<file path="src/rtl/uart_ctrl_pkg.sv">
// Shared types and constants for the UART transmit arbiter.
// Holds the controller state enum, UART register map and status bits.
package uart_ctrl_pkg;

    typedef enum logic [2:0] {
        IDLE,
        LOAD,
        GO,
        POLL,
        ABORT,
        DONE
    } state_t;

    localparam logic [1:0] REG_DOUT   = 2'b00;
    localparam logic [1:0] REG_DIN    = 2'b01;
    localparam logic [1:0] REG_STATUS = 2'b10;

    localparam logic [7:0] STATUS_GO       = 8'h01;
    localparam int         STATUS_BUSY_BIT = 1;
    localparam int         STATUS_GO_BIT   = 0;

    // Next round-robin index after v, wrapping at n.
    function automatic logic [2:0] wrap_inc(
        input logic [2:0] v,
        input int         n
    );
        return (int'(v) == n - 1) ? 3'd0 : v + 3'd1;
    endfunction

endpackage

</file>
<file path="src/rtl/rr_arbiter.sv">
// Combinational round-robin picker: first set req bit at or after ptr.
// Ports: req, ptr in; one-hot grant and binary grant_idx out.
module rr_arbiter #(
    parameter int N = 4
) (
    input  logic [N-1:0] req,
    input  logic [2:0]   ptr,
    output logic [N-1:0] grant,
    output logic [2:0]   grant_idx
);

    logic found;

    // Step k visits requester (ptr + k) mod N; the first hit wins.
    always_comb begin
        grant     = '0;
        grant_idx = '0;
        found     = 1'b0;
        for (int k = 0; k < N; k++) begin
            for (int i = 0; i < N; i++) begin
                if (!found && req[i] &&
                    ((int'(ptr) + k == i) ||
                     (int'(ptr) + k == i + N))) begin
                    found     = 1'b1;
                    grant[i]  = 1'b1;
                    grant_idx = 3'(i);
                end
            end
        end
    end

endmodule

</file>
<file path="src/rtl/uart_tx_arbiter.sv">
// Shares one register-mapped UART transmitter among NUM_REQ producers.
// Ports: req/req_data in, ack/err/busy/grant_id out, UART register bus.
module uart_tx_arbiter
    import uart_ctrl_pkg::*;
#(
    parameter int NUM_REQ        = 4,
    parameter int TIMEOUT_CYCLES = 65535
) (
    input  logic                 clk,
    input  logic                 reset,
    input  logic [NUM_REQ-1:0]   req,
    input  logic [NUM_REQ*8-1:0] req_data,
    output logic [NUM_REQ-1:0]   ack,
    output logic                 err,
    output logic                 busy,
    output logic [2:0]           grant_id,
    output logic                 uart_we,
    output logic                 uart_re,
    output logic [1:0]           uart_sel,
    output logic [7:0]           uart_wdata,
    input  logic [7:0]           uart_rdata
);

    localparam logic [15:0] TMO_LAST = 16'(TIMEOUT_CYCLES - 1);

    state_t               state;
    state_t               state_nx;
    logic [2:0]           rr_ptr;
    logic [7:0]           byte_q;
    logic [15:0]          tmo_cnt;
    logic                 timed_out;

    logic [NUM_REQ-1:0]   arb_grant;
    logic [2:0]           arb_idx;
    logic [7:0]           arb_byte;
    logic                 any_req;
    logic                 poll_clear;
    logic                 tmo_hit;
    logic                 unused_rdata;

    rr_arbiter #(
        .N (NUM_REQ)
    ) u_rr (
        .req       (req),
        .ptr       (rr_ptr),
        .grant     (arb_grant),
        .grant_idx (arb_idx)
    );

    assign any_req      = |arb_grant;
    assign poll_clear   = ~uart_rdata[STATUS_GO_BIT];
    assign tmo_hit      = (tmo_cnt == TMO_LAST);
    assign unused_rdata = ^uart_rdata;

    // Byte mux driven by the one-hot grant.
    always_comb begin
        arb_byte = '0;
        for (int i = 0; i < NUM_REQ; i++) begin
            if (arb_grant[i]) begin
                arb_byte = arb_byte | req_data[i*8 +: 8];
            end
        end
    end

    always_comb begin
        state_nx = state;
        unique case (state)
            IDLE:    if (any_req) state_nx = LOAD;
            LOAD:    state_nx = GO;
            GO:      state_nx = POLL;
            POLL: begin
                if (poll_clear) begin
                    state_nx = DONE;
                end else if (tmo_hit) begin
                    state_nx = ABORT;
                end
            end
            ABORT:   state_nx = DONE;
            DONE:    state_nx = IDLE;
            default: state_nx = IDLE;
        endcase
    end

    always_comb begin
        uart_we    = 1'b0;
        uart_re    = 1'b0;
        uart_sel   = REG_DOUT;
        uart_wdata = 8'h00;
        unique case (state)
            LOAD: begin
                uart_we    = 1'b1;
                uart_sel   = REG_DOUT;
                uart_wdata = byte_q;
            end
            GO: begin
                uart_we    = 1'b1;
                uart_sel   = REG_STATUS;
                uart_wdata = STATUS_GO;
            end
            POLL: begin
                uart_re  = 1'b1;
                uart_sel = REG_STATUS;
            end
            // Cancel the stuck transmission before reporting it.
            ABORT: begin
                uart_we    = 1'b1;
                uart_sel   = REG_STATUS;
                uart_wdata = 8'h00;
            end
            default: ;
        endcase
    end

    always_comb begin
        ack = '0;
        for (int i = 0; i < NUM_REQ; i++) begin
            ack[i] = (state == DONE) && (grant_id == 3'(i));
        end
    end

    assign err  = (state == DONE) && timed_out;
    assign busy = (state != IDLE);

    always_ff @(posedge clk or negedge reset) begin
        if (!reset) begin
            state     <= IDLE;
            rr_ptr    <= '0;
            grant_id  <= '0;
            byte_q    <= '0;
            tmo_cnt   <= '0;
            timed_out <= 1'b0;
        end else begin
            state <= state_nx;
            unique case (state)
                IDLE: begin
                    if (any_req) begin
                        grant_id <= arb_idx;
                        byte_q   <= arb_byte;
                    end
                end
                GO: tmo_cnt <= '0;
                POLL: begin
                    if (poll_clear) begin
                        timed_out <= 1'b0;
                    end else if (!tmo_hit) begin
                        tmo_cnt <= tmo_cnt + 16'd1;
                    end
                end
                ABORT: timed_out <= 1'b1;
                DONE: begin
                    rr_ptr    <= wrap_inc(grant_id, NUM_REQ);
                    timed_out <= 1'b0;
                end
                default: ;
            endcase
        end
    end

endmodule

</file>
<file path="config.mk">
export PLATFORM = ihp-sg13g2
export DESIGN_NAME = uart_tx_arbiter
export DESIGN_NICKNAME = d
export VERILOG_FILES = /design/src/rtl/uart_ctrl_pkg.sv /design/src/rtl/rr_arbiter.sv /design/src/rtl/uart_tx_arbiter.sv
export SDC_FILE = /design/constraint.sdc
export NUM_CORES = 1
export LEC_CHECK = 0
export ABC_AREA = 1
export BUFFER_PORTS_ARGS = -buffer_cell sg13g2_buf_4
export CAP_MARGIN = 20
export CELL_PAD_IN_SITES_DETAIL_PLACEMENT = 1
export CELL_PAD_IN_SITES_GLOBAL_PLACEMENT = 1
export CORE_MARGIN = 20
export CORE_UTILIZATION = 44
export DETAILED_ROUTE_END_ITERATION = 10
export GPL_TIMING_DRIVEN = 1
export PLACE_DENSITY_LB_ADDON = 0.05
export SLEW_MARGIN = 20
export SYNTH_ARGS = -nofsm -noshare
export SYNTH_HDL_FRONTEND = slang
export SYNTH_HIERARCHICAL = 1
export SYNTH_SLANG_ARGS = --single-unit
</file>
<file path="constraint.sdc">
create_clock -name clk -period 4.4 [get_ports clk]
set_input_delay 0.44 -clock clk [delete_from_list [all_inputs] [get_ports clk]]
set_output_delay 0.44 -clock clk [all_outputs]
set_load 0.03 [all_outputs]
</file>
<file path="ihp-sg13g2_excerpts/config.mk">
# Excerpt of ihp-sg13g2/config.mk
# A value set with ?= is a default, which the design's own settings replace.
export DONT_USE_CELLS += \
sg13g2_lgcp_1 \
sg13g2_sighold \
sg13g2_slgcp_1 \
sg13g2_dfrbp_2
export IO_PLACER_V ?= Metal2
export IO_PLACER_H ?= Metal3
export MIN_ROUTING_LAYER    ?= Metal2
export MAX_ROUTING_LAYER    ?= Metal5
</file>
<file path="ihp-sg13g2_excerpts/tech.lef">
# Excerpt of ihp-sg13g2/lef/sg13g2_tech.lef
LAYER Metal2
  TYPE ROUTING ;
  DIRECTION VERTICAL ;
  PITCH 0.48 ;
  WIDTH 0.20 ;
END Metal2
LAYER Metal3
  TYPE ROUTING ;
  DIRECTION HORIZONTAL ;
  PITCH 0.42 ;
  WIDTH 0.20 ;
END Metal3
LAYER Metal4
  TYPE ROUTING ;
  DIRECTION VERTICAL ;
  PITCH 0.48 ;
  WIDTH 0.20 ;
END Metal4
LAYER Metal5
  TYPE ROUTING ;
  DIRECTION HORIZONTAL ;
  PITCH 0.42 ;
  WIDTH 0.20 ;
END Metal5
# Excerpt of ihp-sg13g2/lef/sg13g2_stdcell.lef
SITE CoreSite
  CLASS CORE ;
  SIZE 0.48 BY 3.78 ;
END CoreSite
</file>
<file path="ihp-sg13g2_excerpts/setRC.tcl">
# Excerpt of ihp-sg13g2/setRC.tcl
# kohm/um and pF/um, for estimates until the routed wires are extracted.
set_layer_rc -layer Metal2 -resistance 2.53519E-03 -capacitance 1.69121E-04
set_layer_rc -layer Metal3 -resistance 1.54329E-03 -capacitance 1.82832E-04
set_layer_rc -layer Metal4 -resistance 6.31424E-04 -capacitance 1.66454E-04
set_layer_rc -layer Metal5 -resistance 6.84051E-04 -capacitance 8.57431E-05
set_wire_rc -signal -resistance 2.07259E-03 -capacitance 1.73072E-04
set_wire_rc -clock -resistance 2.48603E-03 -capacitance 1.44812E-04
</file>
<file path="ihp-sg13g2_excerpts/cells.lib">
/* Parts of the Liberty data used for synthesis and timing (excerpt, values as in the source).
   Cells: for some kinds of gate, the type with the most total area after synthesis of run 1. Some
   cells of the worst setup path after synthesis of run 1 are included. Delay tables are given for
   some arcs of that path. Further tables are examples, with their first few index points only.
   Other cells, attributes and tables are omitted. */
/* ihp-sg13g2/lib/sg13g2_stdcell_typ_1p20V_25C.lib */
library (sg13g2_stdcell_typ_1p20V_25C) {
  delay_model : table_lookup;
  capacitive_load_unit (1,pf);
  leakage_power_unit : "1pW";
  time_unit : "1ns";
  voltage_unit : "1V";
  input_threshold_pct_fall : 50;
  input_threshold_pct_rise : 50;
  nom_temperature : 25;
  nom_voltage : 1.2;
  output_threshold_pct_fall : 50;
  output_threshold_pct_rise : 50;
  slew_lower_threshold_pct_fall : 20;
  slew_lower_threshold_pct_rise : 20;
  slew_upper_threshold_pct_fall : 80;
  slew_upper_threshold_pct_rise : 80;
  operating_conditions (sg13g2_stdcell_typ_1p20V_25C) {
    process : 1;
    temperature : 25;
    voltage : 1.2;
  }
  power_lut_template (POWER_7x7ds1) {
    variable_1 : input_transition_time;
    variable_2 : total_output_net_capacitance;
  }
  lu_table_template (TIMING_DELAY_7x7ds1) {
    variable_1 : input_net_transition;
    variable_2 : total_output_net_capacitance;
  }
  power_lut_template (passive_POWER_7x1ds1) {
    variable_1 : input_transition_time;
  }
  cell (sg13g2_buf_2) {
    area : 9.072;
    pin (X) {
      direction : "output";
      function : "A";
      max_capacitance : 0.6;
      timing () {
        related_pin : "A";
        timing_sense : positive_unate;
        timing_type : combinational;
        cell_fall (TIMING_DELAY_7x7ds1) {
          index_1 ("0.0186, 0.0966, 0.174, 0.3294, 0.6408, 1.263, 2.5074");
          index_2 ("0.001, 0.0468, 0.078, 0.1296, 0.216, 0.36, 0.6");
          values ( \
            "0.0610477, 0.122568, 0.157706, 0.215185, 0.311077, 0.470558, 0.736255", \
            "0.0973287, 0.160149, 0.195372, 0.252816, 0.348678, 0.508213, 0.773823", \
            "0.121182, 0.185907, 0.221283, 0.278717, 0.374545, 0.533945, 0.799671", \
            "0.154834, 0.224317, 0.259635, 0.317004, 0.4127, 0.572011, 0.837483", \
            "0.200369, 0.278554, 0.314848, 0.371552, 0.466412, 0.625818, 0.890958", \
            "0.25536, 0.348347, 0.386094, 0.442896, 0.537948, 0.696205, 0.961124", \
            "0.323575, 0.436744, 0.478766, 0.539276, 0.635419, 0.794093, 1.05872" \
          );
        }
      }
    }
    pin (A) {
      direction : "input";
      capacitance : 0.00261926;
    }
  }
  cell (sg13g2_dfrbpq_1) {
    area : 48.9888;
    cell_leakage_power : 510.516;
    pin (Q) {
      direction : "output";
      function : "IQ";
      max_capacitance : 0.3;
    }
    pin (CLK) {
      direction : "input";
      capacitance : 0.00276968;
      internal_power () {
        rise_power (passive_POWER_7x1ds1) {
          index_1 ("0.0186, 0.0966");
          values ( \
            "0.0110468, 0.0106605" \
          );
        }
      }
    }
    pin (D) {
      direction : "input";
      capacitance : 0.00141962;
    }
    pin (RESET_B) {
      direction : "input";
      capacitance : 0.00508666;
    }
    ff (IQ,IQN) {
      clear : "RESET_B'";
      clocked_on : "CLK";
      next_state : "D";
    }
  }
  cell (sg13g2_nand2_1) {
    area : 7.2576;
    cell_leakage_power : 81.2456;
    pin (Y) {
      direction : "output";
      function : "!(A*B)";
      max_capacitance : 0.3;
      internal_power () {
        related_pin : "B";
        rise_power (POWER_7x7ds1) {
          index_1 ("0.0186, 0.0966");
          index_2 ("0.001, 0.0234, 0.039");
          values ( \
            "0.00191815, 0.00206323, 0.00203896", \
            "0.00176814, 0.00192937, 0.00193448" \
          );
        }
      }
    }
    pin (A) {
      direction : "input";
      capacitance : 0.00288593;
    }
    pin (B) {
      direction : "input";
      capacitance : 0.00297812;
    }
  }
  cell (sg13g2_nand4_1) {
    area : 10.8864;
    pin (Y) {
      direction : "output";
      function : "!(A*B*C*D)";
      max_capacitance : 0.3;
      timing () {
        related_pin : "A";
        timing_sense : negative_unate;
        timing_type : combinational;
        cell_fall (TIMING_DELAY_7x7ds1) {
          index_1 ("0.0186, 0.0966, 0.174, 0.3294, 0.6408, 1.263, 2.5074");
          index_2 ("0.001, 0.0234, 0.039, 0.0648, 0.108, 0.18, 0.3");
          values ( \
            "0.0571422, 0.23621, 0.358715, 0.560983, 0.899797, 1.46363, 2.40448", \
            "0.0832838, 0.269501, 0.392465, 0.595222, 0.934148, 1.49842, 2.43911", \
            "0.101703, 0.302745, 0.426483, 0.629321, 0.968394, 1.53301, 2.47339", \
            "0.128065, 0.362824, 0.492718, 0.69756, 1.03638, 1.60097, 2.54196", \
            "0.166688, 0.458366, 0.607765, 0.829731, 1.17673, 1.74079, 2.68016", \
            "0.222943, 0.598115, 0.783269, 1.04512, 1.43144, 2.02012, 2.9652", \
            "0.306275, 0.798252, 1.03454, 1.36326, 1.83016, 2.50546, 3.51282" \
          );
        }
      }
    }
    pin (A) {
      direction : "input";
      capacitance : 0.00287103;
    }
    pin (B) {
      direction : "input";
      capacitance : 0.00301034;
    }
    pin (C) {
      direction : "input";
      capacitance : 0.00302907;
    }
    pin (D) {
      direction : "input";
      capacitance : 0.00299934;
    }
  }
  cell (sg13g2_nor2_1) {
    area : 7.2576;
    cell_leakage_power : 82.9235;
    pin (Y) {
      direction : "output";
      function : "!(A+B)";
      max_capacitance : 0.3;
    }
    pin (A) {
      direction : "input";
      capacitance : 0.00304068;
    }
    pin (B) {
      direction : "input";
      capacitance : 0.00291906;
    }
  }
  cell (sg13g2_nor2b_1) {
    area : 9.072;
    pin (Y) {
      direction : "output";
      function : "!(A+!B_N)";
      max_capacitance : 0.3;
      timing () {
        related_pin : "A";
        timing_sense : negative_unate;
        timing_type : combinational;
        cell_fall (TIMING_DELAY_7x7ds1) {
          index_1 ("0.0186, 0.0966, 0.174, 0.3294, 0.6408, 1.263, 2.5074");
          index_2 ("0.001, 0.0234, 0.039, 0.0648, 0.108, 0.18, 0.3");
          values ( \
            "0.0218649, 0.0737125, 0.108211, 0.165156, 0.260477, 0.419347, 0.684112", \
            "0.0430792, 0.119788, 0.157283, 0.215415, 0.310776, 0.469645, 0.734273", \
            "0.0544813, 0.15415, 0.198173, 0.261727, 0.359744, 0.518857, 0.783385", \
            "0.0687593, 0.205549, 0.262289, 0.339516, 0.449647, 0.615229, 0.880707", \
            "0.0872191, 0.280762, 0.358065, 0.460062, 0.597672, 0.79008, 1.07372", \
            "0.108967, 0.384378, 0.495463, 0.635317, 0.822715, 1.06855, 1.40809", \
            "0.130693, 0.515384, 0.677396, 0.882971, 1.1426, 1.48354, 1.92662" \
          );
        }
      }
    }
    pin (A) {
      direction : "input";
      capacitance : 0.00292348;
    }
    pin (B_N) {
      direction : "input";
      capacitance : 0.00226593;
    }
  }
}
</file>
Use of the excerpt's cells after synthesis of run 1
Cells by type: dfrbpq_1 (count 34, area of all instances 1665.6 um^2); nand2_1 (count 69, area of all instances 500.8 um^2); nor2_1 (count 38, area of all instances 275.8 um^2); nand4_1 (count 12, area of all instances 130.6 um^2); nor2b_1 (count 7, area of all instances 63.5 um^2); buf_2 (count 2, area of all instances 18.1 um^2); other types (29) (count 173, area of all instances 1602.1 um^2); total (count 335, area of all instances 4256.5 um^2).

Cell delays on the worst setup path before layout of run 1
No wires, ideal clock.

Path kind: in2reg. Arrival at the input port: 0.4400 ns.

Arc by arc: nand3_1 (timing arc C to Y, edges fall to rise, input transition 0.0000 ns, fanout 2, load 0.0092 pF, cell delay 0.0467 ns, arrival at the output 0.4867 ns); nand2_2 (timing arc B to Y, edges rise to fall, input transition 0.0596 ns, fanout 2, load 0.0088 pF, cell delay 0.0643 ns, arrival at the output 0.5510 ns); nor3_2 (timing arc B to Y, edges fall to rise, input transition 0.0459 ns, fanout 4, load 0.0117 pF, cell delay 0.1213 ns, arrival at the output 0.6723 ns); nand4_1 (timing arc A to Y, edges rise to fall, input transition 0.1113 ns, fanout 3, load 0.0105 pF, cell delay 0.1666 ns, arrival at the output 0.8389 ns); nor3_2 (timing arc C to Y, edges fall to rise, input transition 0.1585 ns, fanout 4, load 0.0117 pF, cell delay 0.1339 ns, arrival at the output 0.9728 ns); nand4_1 (timing arc A to Y, edges rise to fall, input transition 0.1271 ns, fanout 3, load 0.0136 pF, cell delay 0.1990 ns, arrival at the output 1.1718 ns); nor3_2 (timing arc C to Y, edges fall to rise, input transition 0.1921 ns, fanout 1, load 0.0030 pF, cell delay 0.0963 ns, arrival at the output 1.2681 ns); nor2b_1 (timing arc A to Y, edges rise to fall, input transition 0.0824 ns, fanout 2, load 0.0057 pF, cell delay 0.0543 ns, arrival at the output 1.3224 ns); inv_1 (timing arc A to Y, edges fall to rise, input transition 0.0371 ns, fanout 1, load 0.0023 pF, cell delay 0.0292 ns, arrival at the output 1.3515 ns); buf_1 (timing arc A to X, edges rise to rise, input transition 0.0216 ns, fanout 9, load 0.0260 pF, cell delay 0.1239 ns, arrival at the output 1.4755 ns); or4_1 (timing arc A to X, edges rise to rise, input transition 0.1142 ns, fanout 2, load 0.0059 pF, cell delay 0.1327 ns, arrival at the output 1.6082 ns); nand2_1 (timing arc A to Y, edges rise to fall, input transition 0.0397 ns, fanout 4, load 0.0108 pF, cell delay 0.0798 ns, arrival at the output 1.6880 ns); buf_2 (timing arc A to X, edges fall to fall, input transition 0.0822 ns, fanout 10, load 0.0286 pF, cell delay 0.1284 ns, arrival at the output 1.8164 ns); nor2_1 (timing arc B to Y, edges fall to rise, input transition 0.0569 ns, fanout 1, load 0.0030 pF, cell delay 0.0587 ns, arrival at the output 1.8751 ns); a21oi_1 (timing arc B1 to Y, edges rise to fall, input transition 0.0506 ns, fanout 1, load 0.0014 pF, cell delay 0.0324 ns, arrival at the output 1.9075 ns).

Arrival time: 1.9075 ns. Data required time: 4.2766 ns. Path slack: 2.3691 ns.

==> results of run 1 <==
## power breakdown
part / total [uW] / switching [uW] / internal [uW]
Combinational: 666 / 418 / 248
Sequential: 594 / 45.3 / 548
Clock: 155 / 76.1 / 78.9
Total: 1410 / 539 / 875
## registers in the layout, summed over array words and instances, names as in the netlist
name / cells
rr_ptr: 3
tmo_cnt: 16
grant_id: 3
timed_out: 1
byte_q: 8
state: 3
## worst max-delay path: stages, from the launching register on
cell and delay [ps]:
dfrbpq_1 200, buf_1 230, inv_8 50, nand3_1 70, nand2_2 70, nor3_2 150
nand4_1 220, nor3_2 170, nand4_1 230, nor3_2 110, nor2b_1 60, inv_1 50
or4_1 120, nand2_1 140, buf_1 150, buf_1 140, buf_1 160, nor2_1 90
a21oi_1 50
## cell usage after synthesis (all sizes together)
library cell	instances	share of area [%]
a21o	1	0.30
a21oi	30	6.6
a221oi	1	0.34
a22oi	1	0.25
and3	1	0.30
buf	11	3.4
dfrbpq	34	39
inv	49	6.8
mux2	1	0.43
nand2	80	15
nand2b	6	1.4
nand3	20	4.3
nand4	12	3.1
nor2	45	8.3
nor2b	9	2.1
nor3	14	3.7
nor4	2	0.77
o21ai	12	2.6
or4	1	0.34
tielo	2	0.34
xnor2	2	0.68
xor2	1	0.34
## metrics by stage
| stage | setup slack (ps) | total power (uW) | util [%] |
|---|---|---|---|
| after floorplan | 2370 | 1070 | - |
| after global placement | 1870 | 1250 | 54.6 |
| after detailed placement | 1790 | 1270 | 54.6 |
| after CTS | 1810 | 1430 | 56.4 |
| after global routing | 1510 | 1520 | 56.4 |
| final | 1810 | 1410 | 56.4 |
## path summary, 6_finish.rpt
path | startpoint | endpoint | depth (start not counted)
max | rr_ptr[0] | byte_q[2] | 18
min in group asynchronous | reset | tmo_cnt[6] | 1
min | byte_q[6] | byte_q[6] | 2
min reg2reg | byte_q[6] | byte_q[6] | 2
max in group asynchronous | reset | rr_ptr[1] | 3
max reg2reg | rr_ptr[0] | byte_q[2] | 18
## layer usage
layer	GRT usage [%]	vias to the layer above	share of wire, %
Metal1	-	1244	-
Metal2	17.6	1011	54
Metal3	10.7	16	45
Metal4	0	0	0.67
Metal5	0	-	0
## kinds of logic after synthesis
| logic type | after synthesis | share of synthesized area [%] |
|---|---|---|
| DFF | 34 | 39.1 |
| buffers and inverters | 60 | 10.2 |
| muxes | 1 | 0.426 |
| other | 2 | 0.341 |
| AOI/OAI and AO/OA | 45 | 10.1 |
| and+or+nand+nor | 190 | 38.7 |
| xor gates and xnor gates | 3 | 1.02 |
## cell type report
cell class | count | area [um^2] | area share, %
Tie cell | 2 | 14.5 | 0.278
Clock inverter | 6 | 32.7 | 0.626
Sequential cell | 34 | 1670 | 31.9
Clock buffer | 9 | 131 | 2.50
Inverter | 49 | 290 | 5.56
Multi-Input combinational cell | 239 | 2140 | 41.0
Timing Repair Buffer | 72 | 943 | 18.1
==> summary.txt, run 1 <==
CTS
  • Clock tree from TritonCTS: done
  • CTS Buffer Depth: 2
  • CTS resizes: 0
  • TritonCTS buffer count: 9
  • Root buf cell: buf_4
  • Post-CTS Setup Bufs: 0
  • # hold bufs at CTS: 0
  • # clock sinks: 34
  • Htree depth: 3
  • Clock Pin Slew Worst Setup and Hold Paths: roughly 40 ps
  • Skew-Pair Late Insertion Delay: 230 ps

Timing
  • Unrepaired setup endpoints after global routing: no
  • Setup violation total in the final timing report: 0
  • Clock skew: roughly 4.4 ps
  • Slew @ Worst Pin: 335 ps
  • Setup TNS: 0 ps
  • Worst hold slack: 290 ps
  • Final Hold Vio Count: 0
  • Tmin final: 2590 ps
  • Final Cycle Share: about three fifths
  • Max Clk Rate: between 300 and 400 MHz
  • Slew Limit Fails: 0
  • Slew headroom: 86.6%
  • Max-fanout violation count: 0

Setup path
  • Crit. End Element: flip-flop
  • Crit path max fanout: 8
  • CP Launch Type: flip-flop
  • WP data required: roughly 4500 ps
  • CP Data Arrival Time: approximately 2700 ps
  • Worst R2R Setup Slack: 1810 ps
  • WS Path Type: flip-flop to flip-flop

Floorplanning
  • FP Rows: 25
  • # Taps: 0
  • Vert. Die Dim: between 100 and 150 um
  • Core area: 9250 um^2
  • Initial core utilization: 46.0%
  • Die ar.: ~19000 um^2
  • Die W: 138 um
  • I/O pin cnt: between 60 and 70

Place
  • Port-buffer cells: a little under 60
  • DP Area: 5050 um^2
  • Routability cong.: approximately 0.56
  • DPL Wire Length: 7580 um
  • Post-Place Cells: 396

GRT
  • Overflow after GRT: 0
  • Initial antenna violation count: 0
  • Global-route wire length before repair: around 15000 um
  • Largest net degree at the start of global routing: 9
  • Gr usage total: 6.86%
  • Vias in the first global route: 2434

Logic synthesis
  • Synthesis Warnings: 4
  • Post-Syn Instances: 335
  • Syn nets: 381
  • Sequential cell area fraction in the yosys report: 39.1%
  • Post-Syn Area per Cell: 12.7 um^2
  • Synth Cell Area: 4260 um^2
  • Synth cell types: 35
  • Seq cells post-synth: 34

Power
  • LEAKAGE: 0.232 uW
  • Pwr Density: roughly 270 nW/um^2
  • Peak VDD IR: roughly 2.6 mV

Route
  • Routed Antenna Nets: 0
  • Initial DRC Count: 100
  • Metal2 wire length: ~5000 um
  • Vias per std cell: 5.53
  • Metal3 routed WL: 4150 um
  • Routed length per placed instance: 22.5 um
  • WL final: 9230 um
  • Vias: 2271
  • Drt drc: 0
  • DRT Pass-1 Iters: 4
  • WL Metal4: 62 um

Finish
  • Final instance area: 5220 um^2
  • Nets: 453
  • Proportion of layout cells with a drive suffix above 1: 24.8%
  • # fillers: 697
  • Most common cell after layout, fill and taps aside: nand2_1
  • Area growth from synthesis to layout: 22.6%
  • Commonest cells after routing, fill and taps aside: nand2_1 (69), buf_4 (67), inv_1 (48)
  • Antenna Cells: 0
  • Fin cells: 411

Flow run
  • MaxCap Viol Count: 0

Run status
  • Status: completed

Hold path
  • Hold Crit Class: flip-flop to flip-flop
(Power assumes the default switching activity.)
==> run 2, diff against run 1 <==
--- a/config.mk
+++ b/config.mk
@@ -5,13 +5,13 @@
 export SDC_FILE = /design/constraint.sdc
 export NUM_CORES = 1
 export LEC_CHECK = 0
-export ABC_AREA = 1
+export ABC_AREA = 0
 export BUFFER_PORTS_ARGS = -buffer_cell sg13g2_buf_4
 export CAP_MARGIN = 20
 export CELL_PAD_IN_SITES_DETAIL_PLACEMENT = 1
 export CELL_PAD_IN_SITES_GLOBAL_PLACEMENT = 1
 export CORE_MARGIN = 20
-export CORE_UTILIZATION = 44
+export CORE_UTILIZATION = 38
 export DETAILED_ROUTE_END_ITERATION = 10
 export GPL_TIMING_DRIVEN = 1
 export PLACE_DENSITY_LB_ADDON = 0.05
==> constraint.sdc (replaced) <==
create_clock -name clk -period 2.1 [get_ports clk]
set_input_delay 0.21 -clock clk [delete_from_list [all_inputs] [get_ports clk]]
set_output_delay 0.21 -clock clk [all_outputs]
set_load 0.03 [all_outputs]
==> run 2 against run 1 <==
- utilization shrank 7.0 points
- critical path depth shrank 8
- register-to-register slack lost 1400 ps
- sequential share of layout area grew 1.5 points
- wire length is the same
- non-clock buffer count grew 5
- global-route usage shrank 0.28 points
- final area shrank 4.4%
- critical endpoint is now byte_q[5]
==> summary.txt, run 2 <==
Run status
  • Status: completed

Timing
  • Slew headroom: 86.5%
  • Clock skew: 5.43 ps
  • Max Clk Rate: 584 MHz
  • Final Hold Vio Count: 0
  • Slew @ Worst Pin: about 340 ps
  • Max-fanout violation count: 0
  • Final Cycle Share: 81.5%
  • Slew Limit Fails: 0
  • Setup TNS: 0 ps
  • Setup violation total in the final timing report: 0
  • Tmin final: 1710 ps
  • Worst setup margin: 389 ps
  • Unrepaired setup endpoints after global routing: no

Logic synthesis
  • Top cells by count, synth: dfrbpq_1 (34), nand2_1 (30), o21ai_1 (20)
  • Most area-consuming cells after synthesis: dfrbpq_1 (41%), mux2_1 (7.2%), nand2_1 (5.4%)
  • Syn nets: 314
  • Post-Syn Area per Cell: 15.0 um^2
  • Synthesis Warnings: 4
  • Leading area contributor after synthesis: dfrbpq_1
  • Sequential cell area fraction in the yosys report: slightly above 40%
  • Synth Flop Type: dfrbpq_1
  • Post-Syn Instances: 268
  • Share of the synthesized area in the top cell type: 41.3%
  • Dominant cell by count in the synthesized netlist: dfrbpq_1
  • Seq cells post-synth: 34
  • Synth Cell Area: approximately 4000 um^2
  • Synth cell types: 34

CTS
  • Clock Pin Slew Worst Setup and Hold Paths: 40 ps
  • Post-CTS Setup Bufs: 0
  • Skew-Pair Late Insertion Delay: 230 ps
  • CTS Buffer Depth: 2
  • # hold bufs at CTS: 0
  • CTS resizes: 0
  • TritonCTS buffer count: 9
  • # clock sinks: 34
  • Htree depth: 3
  • Clock tree from TritonCTS: done
  • Root buf cell: buf_4

Place
  • Post-Place Cells: 330
  • DP Area: 4820 um^2
  • Routability cong.: 0.506
  • Port-buffer cells: 58
  • Pre-CTS setup slack: 374 ps
  • DPL Wire Length: between 7000 and 8000 um

Setup path
  • WP data required: 2210 ps
  • Bufs and invs on worst path: 2
  • Critical R2R Capture: byte_q[5]
  • Most frequent CP cell: a221oi_1
  • R2R depth: 10
  • R2R Path Start: rr_ptr[0]
  • Worst R2R Setup Slack: about 390 ps
  • Crit path to: byte_q[5]
  • Critical path depth: 10
  • Crit path cell chain: buf_1 -> nand2b_2 -> nand3_1 -> a221oi_1 -> a221oi_1 -> nor2b_1 -> nor4_1 -> nor2_1 -> buf_4 -> mux2_1
  • CP Data Arrival Time: roughly 1800 ps
  • Crit path max fanout: 8
  • CP Launch Point: rr_ptr[0]
  • Crit. End Element: flip-flop
  • WS Path Type: flip-flop to flip-flop
  • CP Launch Type: flip-flop
  • Slowest stage cell, crit path: dfrbpq_1
  • Crit-path leading delay family: simple AND/OR/NAND/NOR gates
  • Delay of the slowest critical-path stage: ~270 ps

Route
  • Routed Antenna Nets: 0
  • Drt drc: 0
  • Metal2 wire length: between 5000 and 6000 um
  • WL final: 9230 um
  • Vias per std cell: 5.98
  • Top routing layer used: Metal5
  • Initial DRC Count: 91
  • Metal3 routed WL: 3960 um
  • DRT Pass-1 Iters: 4
  • Vias: 2062
  • Routed length per placed instance: 26.7 um
  • WL Metal4: 74 um

Finish
  • Fin cells: 345
  • Most common cell after layout, fill and taps aside: buf_4
  • # fillers: 725
  • Commonest cells after routing, fill and taps aside: buf_4 (69), dfrbpq_1 (34), nand2_1 (30)
  • Final instance area: between 4000 and 5000 um^2
  • Antenna Cells: 0
  • Top Registers: tmo_cnt x16, byte_q x8
  • Proportion of layout cells with a drive suffix above 1: 21.4%
  • Most flops, register: tmo_cnt
  • Area growth from synthesis to layout: 23.8%
  • Max reg flops: 16
  • Nets: 387

Power
  • Pwr Density: roughly 560 nW/um^2
  • Peak VDD IR: 5.27 mV
  • LEAKAGE: 0.313 uW
  • Pwr Total: 2800 uW

Floorplanning
  • Vert. Die Dim: between 100 and 150 um
  • Die W: 143 um
  • Core area: around 10000 um^2
  • # Taps: 0
  • Initial core utilization: 39.9%
  • FP Rows: 26
  • Die ar.: between 20000 and 25000 um^2
  • I/O pin cnt: 67

GRT
  • Initial antenna violation count: 0
  • Vias in the first global route: 2270
  • Overflow after GRT: 0
  • Largest net degree at the start of global routing: 9
  • Global-route wire length before repair: around 15000 um
  • Gr usage total: 6.58%

Hold path
  • Hold Crit Class: input port to asynchronous set/reset pin

Flow run
  • MaxCap Viol Count: 0
## run 2: layer usage
metal,vias up,global-route usage (%)
Metal3,12,10.0
Metal1,1112,-
Metal5,-,0
Metal4,2,0
Metal2,936,17.2
## run 2: area by class of cell
class / count / area [um^2] / share of cell area [%]
Sequential cell: 34 / 1670 / 33.4
Clock buffer: 9 / 131 / 2.62
Tie cell: 2 / 14.5 / 0.291
Clock inverter: 6 / 32.7 / 0.655
Inverter: 15 / 81.6 / 1.64
Timing Repair Buffer: 77 / 994 / 19.9
Multi-Input combinational cell: 202 / 2070 / 41.5
## run 2: report_power, final
| part | internal (uW) | switching, uW |
|---|---|---|
| sequential | 1190 | 155 |
| clock | 165 | 160 |
| combinational | 527 | 603 |
## run 2: worst min-delay path by stage
| stage | start | depth (start not counted) | end | slack, ps |
|---|---|---|---|---|
| 6_report | reset | 1 | tmo_cnt[3] | 180 |
| 5_1_grt | reset | 1 | tmo_cnt[3] | 170 |
| 4_1_cts | reset | 1 | tmo_cnt[3] | 180 |
| 3_5_place_dp | byte_q[4] | 1 | byte_q[4] | 310 |
| 3_3_place_gp | timed_out | 2 | timed_out | 310 |
| 2_1_floorplan | tmo_cnt[14] | 2 | tmo_cnt[14] | 290 |
## run 2: worst register-to-register path: stages (launching register included)
cell      delay, ps
dfrbpq_1        270
buf_1           130
nand2b_2        100
nand3_1          80
a221oi_1        170
a221oi_1        100
nor2b_1         110
nor4_1           80
nor2_1          200
buf_4           200
mux2_1          170
## run 2: per-stage QoR
stage          utilization (%)  hold slack [ps]
5_1_grt                   49.4              171
3_3_place_gp              47.8              306
4_1_cts                   49.4              181
2_1_floorplan                -              286
3_5_place_dp              47.8              312
6_report                  49.4              183
## run 2: logic make-up (layout without fill, tap and decap cells)
group           count (synthesis)  count (layout)  share of synthesized area (%)
xor+xnor                        4               4                           1.44
mux                            16              16                           7.21
other cells                     2               2                          0.360
compound gates                 59              59                           14.6
simple gates                  123             123                           28.1
flops                          34              34                           41.3
buf+inv                        30             107                           6.98
==> run 3, diff against run 2 <==
--- a/config.mk
+++ b/config.mk
@@ -11,7 +11,7 @@
 export CELL_PAD_IN_SITES_DETAIL_PLACEMENT = 1
 export CELL_PAD_IN_SITES_GLOBAL_PLACEMENT = 1
 export CORE_MARGIN = 20
-export CORE_UTILIZATION = 38
+export CORE_UTILIZATION = 42
 export DETAILED_ROUTE_END_ITERATION = 10
 export GPL_TIMING_DRIVEN = 1
 export PLACE_DENSITY_LB_ADDON = 0.05
==> constraint.sdc (replaced) <==
create_clock -name clk -period 1.6 [get_ports clk]
set_input_delay 0.16 -clock clk [delete_from_list [all_inputs] [get_ports clk]]
set_output_delay 0.16 -clock clk [all_outputs]
set_load 0.03 [all_outputs]
==> run 3 against run 2 <==
- final area increased by 1.4%
- critical path type is now flip-flop to primary output
- sequential power increased by 33%
- critical path depth decreased by 5
- clock power increased by 32%
- utilization increased by 5.5 points
- worst setup slack got worse by 210 ps
- wire length increased by 0.46%
- die area decreased by 6.9%
- power increased by 34%
- register-to-register slack got worse by 200 ps
- combinational power increased by 35%
==> summary.txt, run 3 (synthesized netlist as in run 2, its figures left out) <==
Run status
  • Status: completed

Hold path
  • Hold Crit Class: input port to asynchronous set/reset pin

GRT
  • Vias in the first global route: 2346
  • Global-route wire length before repair: 15100 um
  • Overflow after GRT: 0
  • Gr usage total: 7.00%
  • Initial antenna violation count: 0
  • Largest net degree at the start of global routing: 9

Finish
  • Max reg flops: 16
  • Proportion of layout cells with a drive suffix above 1: 23.4%
  • Commonest cells after routing, fill and taps aside: buf_4 (67), dfrbpq_1 (32), nand2_1 (29)
  • Final core utilization: 54.9%
  • Nets: 392
  • Most common cell after layout, fill and taps aside: buf_4
  • Fin cells: between 300 and 400
  • Antenna Cells: 0
  • # fillers: 642
  • Most flops, register: tmo_cnt
  • Top Registers: tmo_cnt x16, byte_q x8
  • Area growth from synthesis to layout: 25.5%

Flow run
  • MaxCap Viol Count: 0

Timing
  • Setup TNS: 0 ps
  • Clock skew: 6.01 ps
  • Tmin final: ~1400 ps
  • Max-fanout violation count: 0
  • Final Cycle Share: roughly nine tenths
  • Slew headroom: 87.9%
  • Final Hold Vio Count: 0
  • Slew @ Worst Pin: 303 ps
  • Unrepaired setup endpoints after global routing: no
  • Slew Limit Fails: 0
  • Setup violation total in the final timing report: 0
  • Max Clk Rate: ~700 MHz

Floorplanning
  • Die W: 138 um
  • # Taps: 0
  • Die ar.: 19000 um^2
  • Vert. Die Dim: 138 um
  • I/O pin cnt: 67
  • FP Rows: 25
  • Initial core utilization: 43.8%
  • Core area: roughly 9000 um^2

Power
  • Peak VDD IR: 6.79 mV
  • Pwr Total: 3740 uW
  • Int Pwr: 2510 uW
  • Switching Fraction: 32.9%
  • Flop pwr share: roughly 48%
  • Combinational Power Share: 40.7%
  • LEAKAGE: 0.257 uW
  • Sw power: 1230 uW
  • Clk pwr share: a little under an eighth
  • Pwr Density: 740 nW/um^2

Place
  • Port-buffer cells: 58
  • Routability cong.: ~0.59
  • Post-Place Cells: 334
  • DPL Wire Length: 7320 um

Route
  • Routed Antenna Nets: 0
  • Drt drc: 0
  • Initial DRC Count: 100
  • Vias per std cell: 5.98
  • Routed length per placed instance: about 26 um
  • DRT Pass-1 Iters: 4
  • WL final: 9270 um
  • Vias: about 2100

CTS
  • Skew-Pair Late Insertion Delay: between 200 and 250 ps
  • Clock Pin Slew Worst Setup and Hold Paths: 40 ps
  • Htree depth: 3
  • # clock sinks: 34
  • # hold bufs at CTS: 0
  • TritonCTS buffer count: 9
  • Clock tree from TritonCTS: done
  • Root buf cell: buf_4
  • CTS Buffer Depth: 2

Setup path
  • WS Path Type: flip-flop to primary output
  • Crit path max fanout: 8
  • Crit. End Element: primary output
  • WP data required: 1440 ps
  • CP Launch Type: flip-flop
  • CP Data Arrival Time: about 1300 ps
==> run 3: changes by cell type in the layout (fill, tap and decap cells not counted), sizes merged <==
cell | before | now
buf | 86 | 91
==> run 3: cell type report <==
| type | count | area, um^2 | area share (%) |
|---|---|---|---|
| multi-input combinational | 202 | 2090 | 41.3 |
| sequential | 34 | 1670 | 33.0 |
| timing repair buffer | 82 | 1040 | 20.5 |
| clock buffer | 9 | 131 | 2.58 |
| inverter | 15 | 81.6 | 1.61 |
| clock inverter | 6 | 32.7 | 0.646 |
| tie | 2 | 14.5 | 0.287 |
==> run 3: metal layers <==
layer,track usage [%],up-vias,wire length (um)
Metal1,-,1126,-
Metal2,17.6,954,4820
Metal3,11.1,14,4400
Metal4,0,0,52
Metal5,0,-,0
==> run 3: repair_timing <==
| item | 4_1_cts | 5_1_grt |
|---|---|---|
| resized for setup | 0 | 10 |
| setup endpoints to repair | 0 | 15 |
| setup buffers | 0 | 1 |
==> run 3: stage by stage <==
stage          setup slack [ps]  hold slack (ps)  cell area (um^2)
3_3_place_gp                119              301              4840
3_5_place_dp               80.2              310              4840
4_1_cts                    52.4              136              5010
5_1_grt                    12.2              122              5060
2_1_floorplan              95.0              257              4030
6_report                    175              140              5060
==> run 3: power by group through the flow <==
stage | registers [uW] | clock network [uW] | logic [uW]
after floorplan | 1740 | 0 | 1060
after global placement | 1790 | 0 | 1460
after detailed placement | 1800 | 0 | 1500
after CTS | 1790 | 440 | 1510
after global routing | 1830 | 474 | 1690
final | 1790 | 430 | 1520
==> run 3: path summary, 6_finish.rpt <==
path | start | to | slack [ps] | cells past startpoint
max in group asynchronous | reset | rr_ptr[0] | 1160 | 2
worst max register to register | rr_ptr[0] | grant_id[1] | 190 | 10
min in group clk | req_data[17] | byte_q[1] | 230 | 4
worst min register to register | byte_q[4] | byte_q[4] | 320 | 1
worst max-delay path | state[2] | ack[2] | 180 | 5
worst min-delay path | reset | tmo_cnt[12] | 140 | 1
==> run 3: worst max-delay path, stage by stage, from the launching register on <==
cell and delay (ps):
dfrbpq_1 270, nor2b_2 180, nand2_2 140, or2_1 180
nor3_1 120, buf_4 150
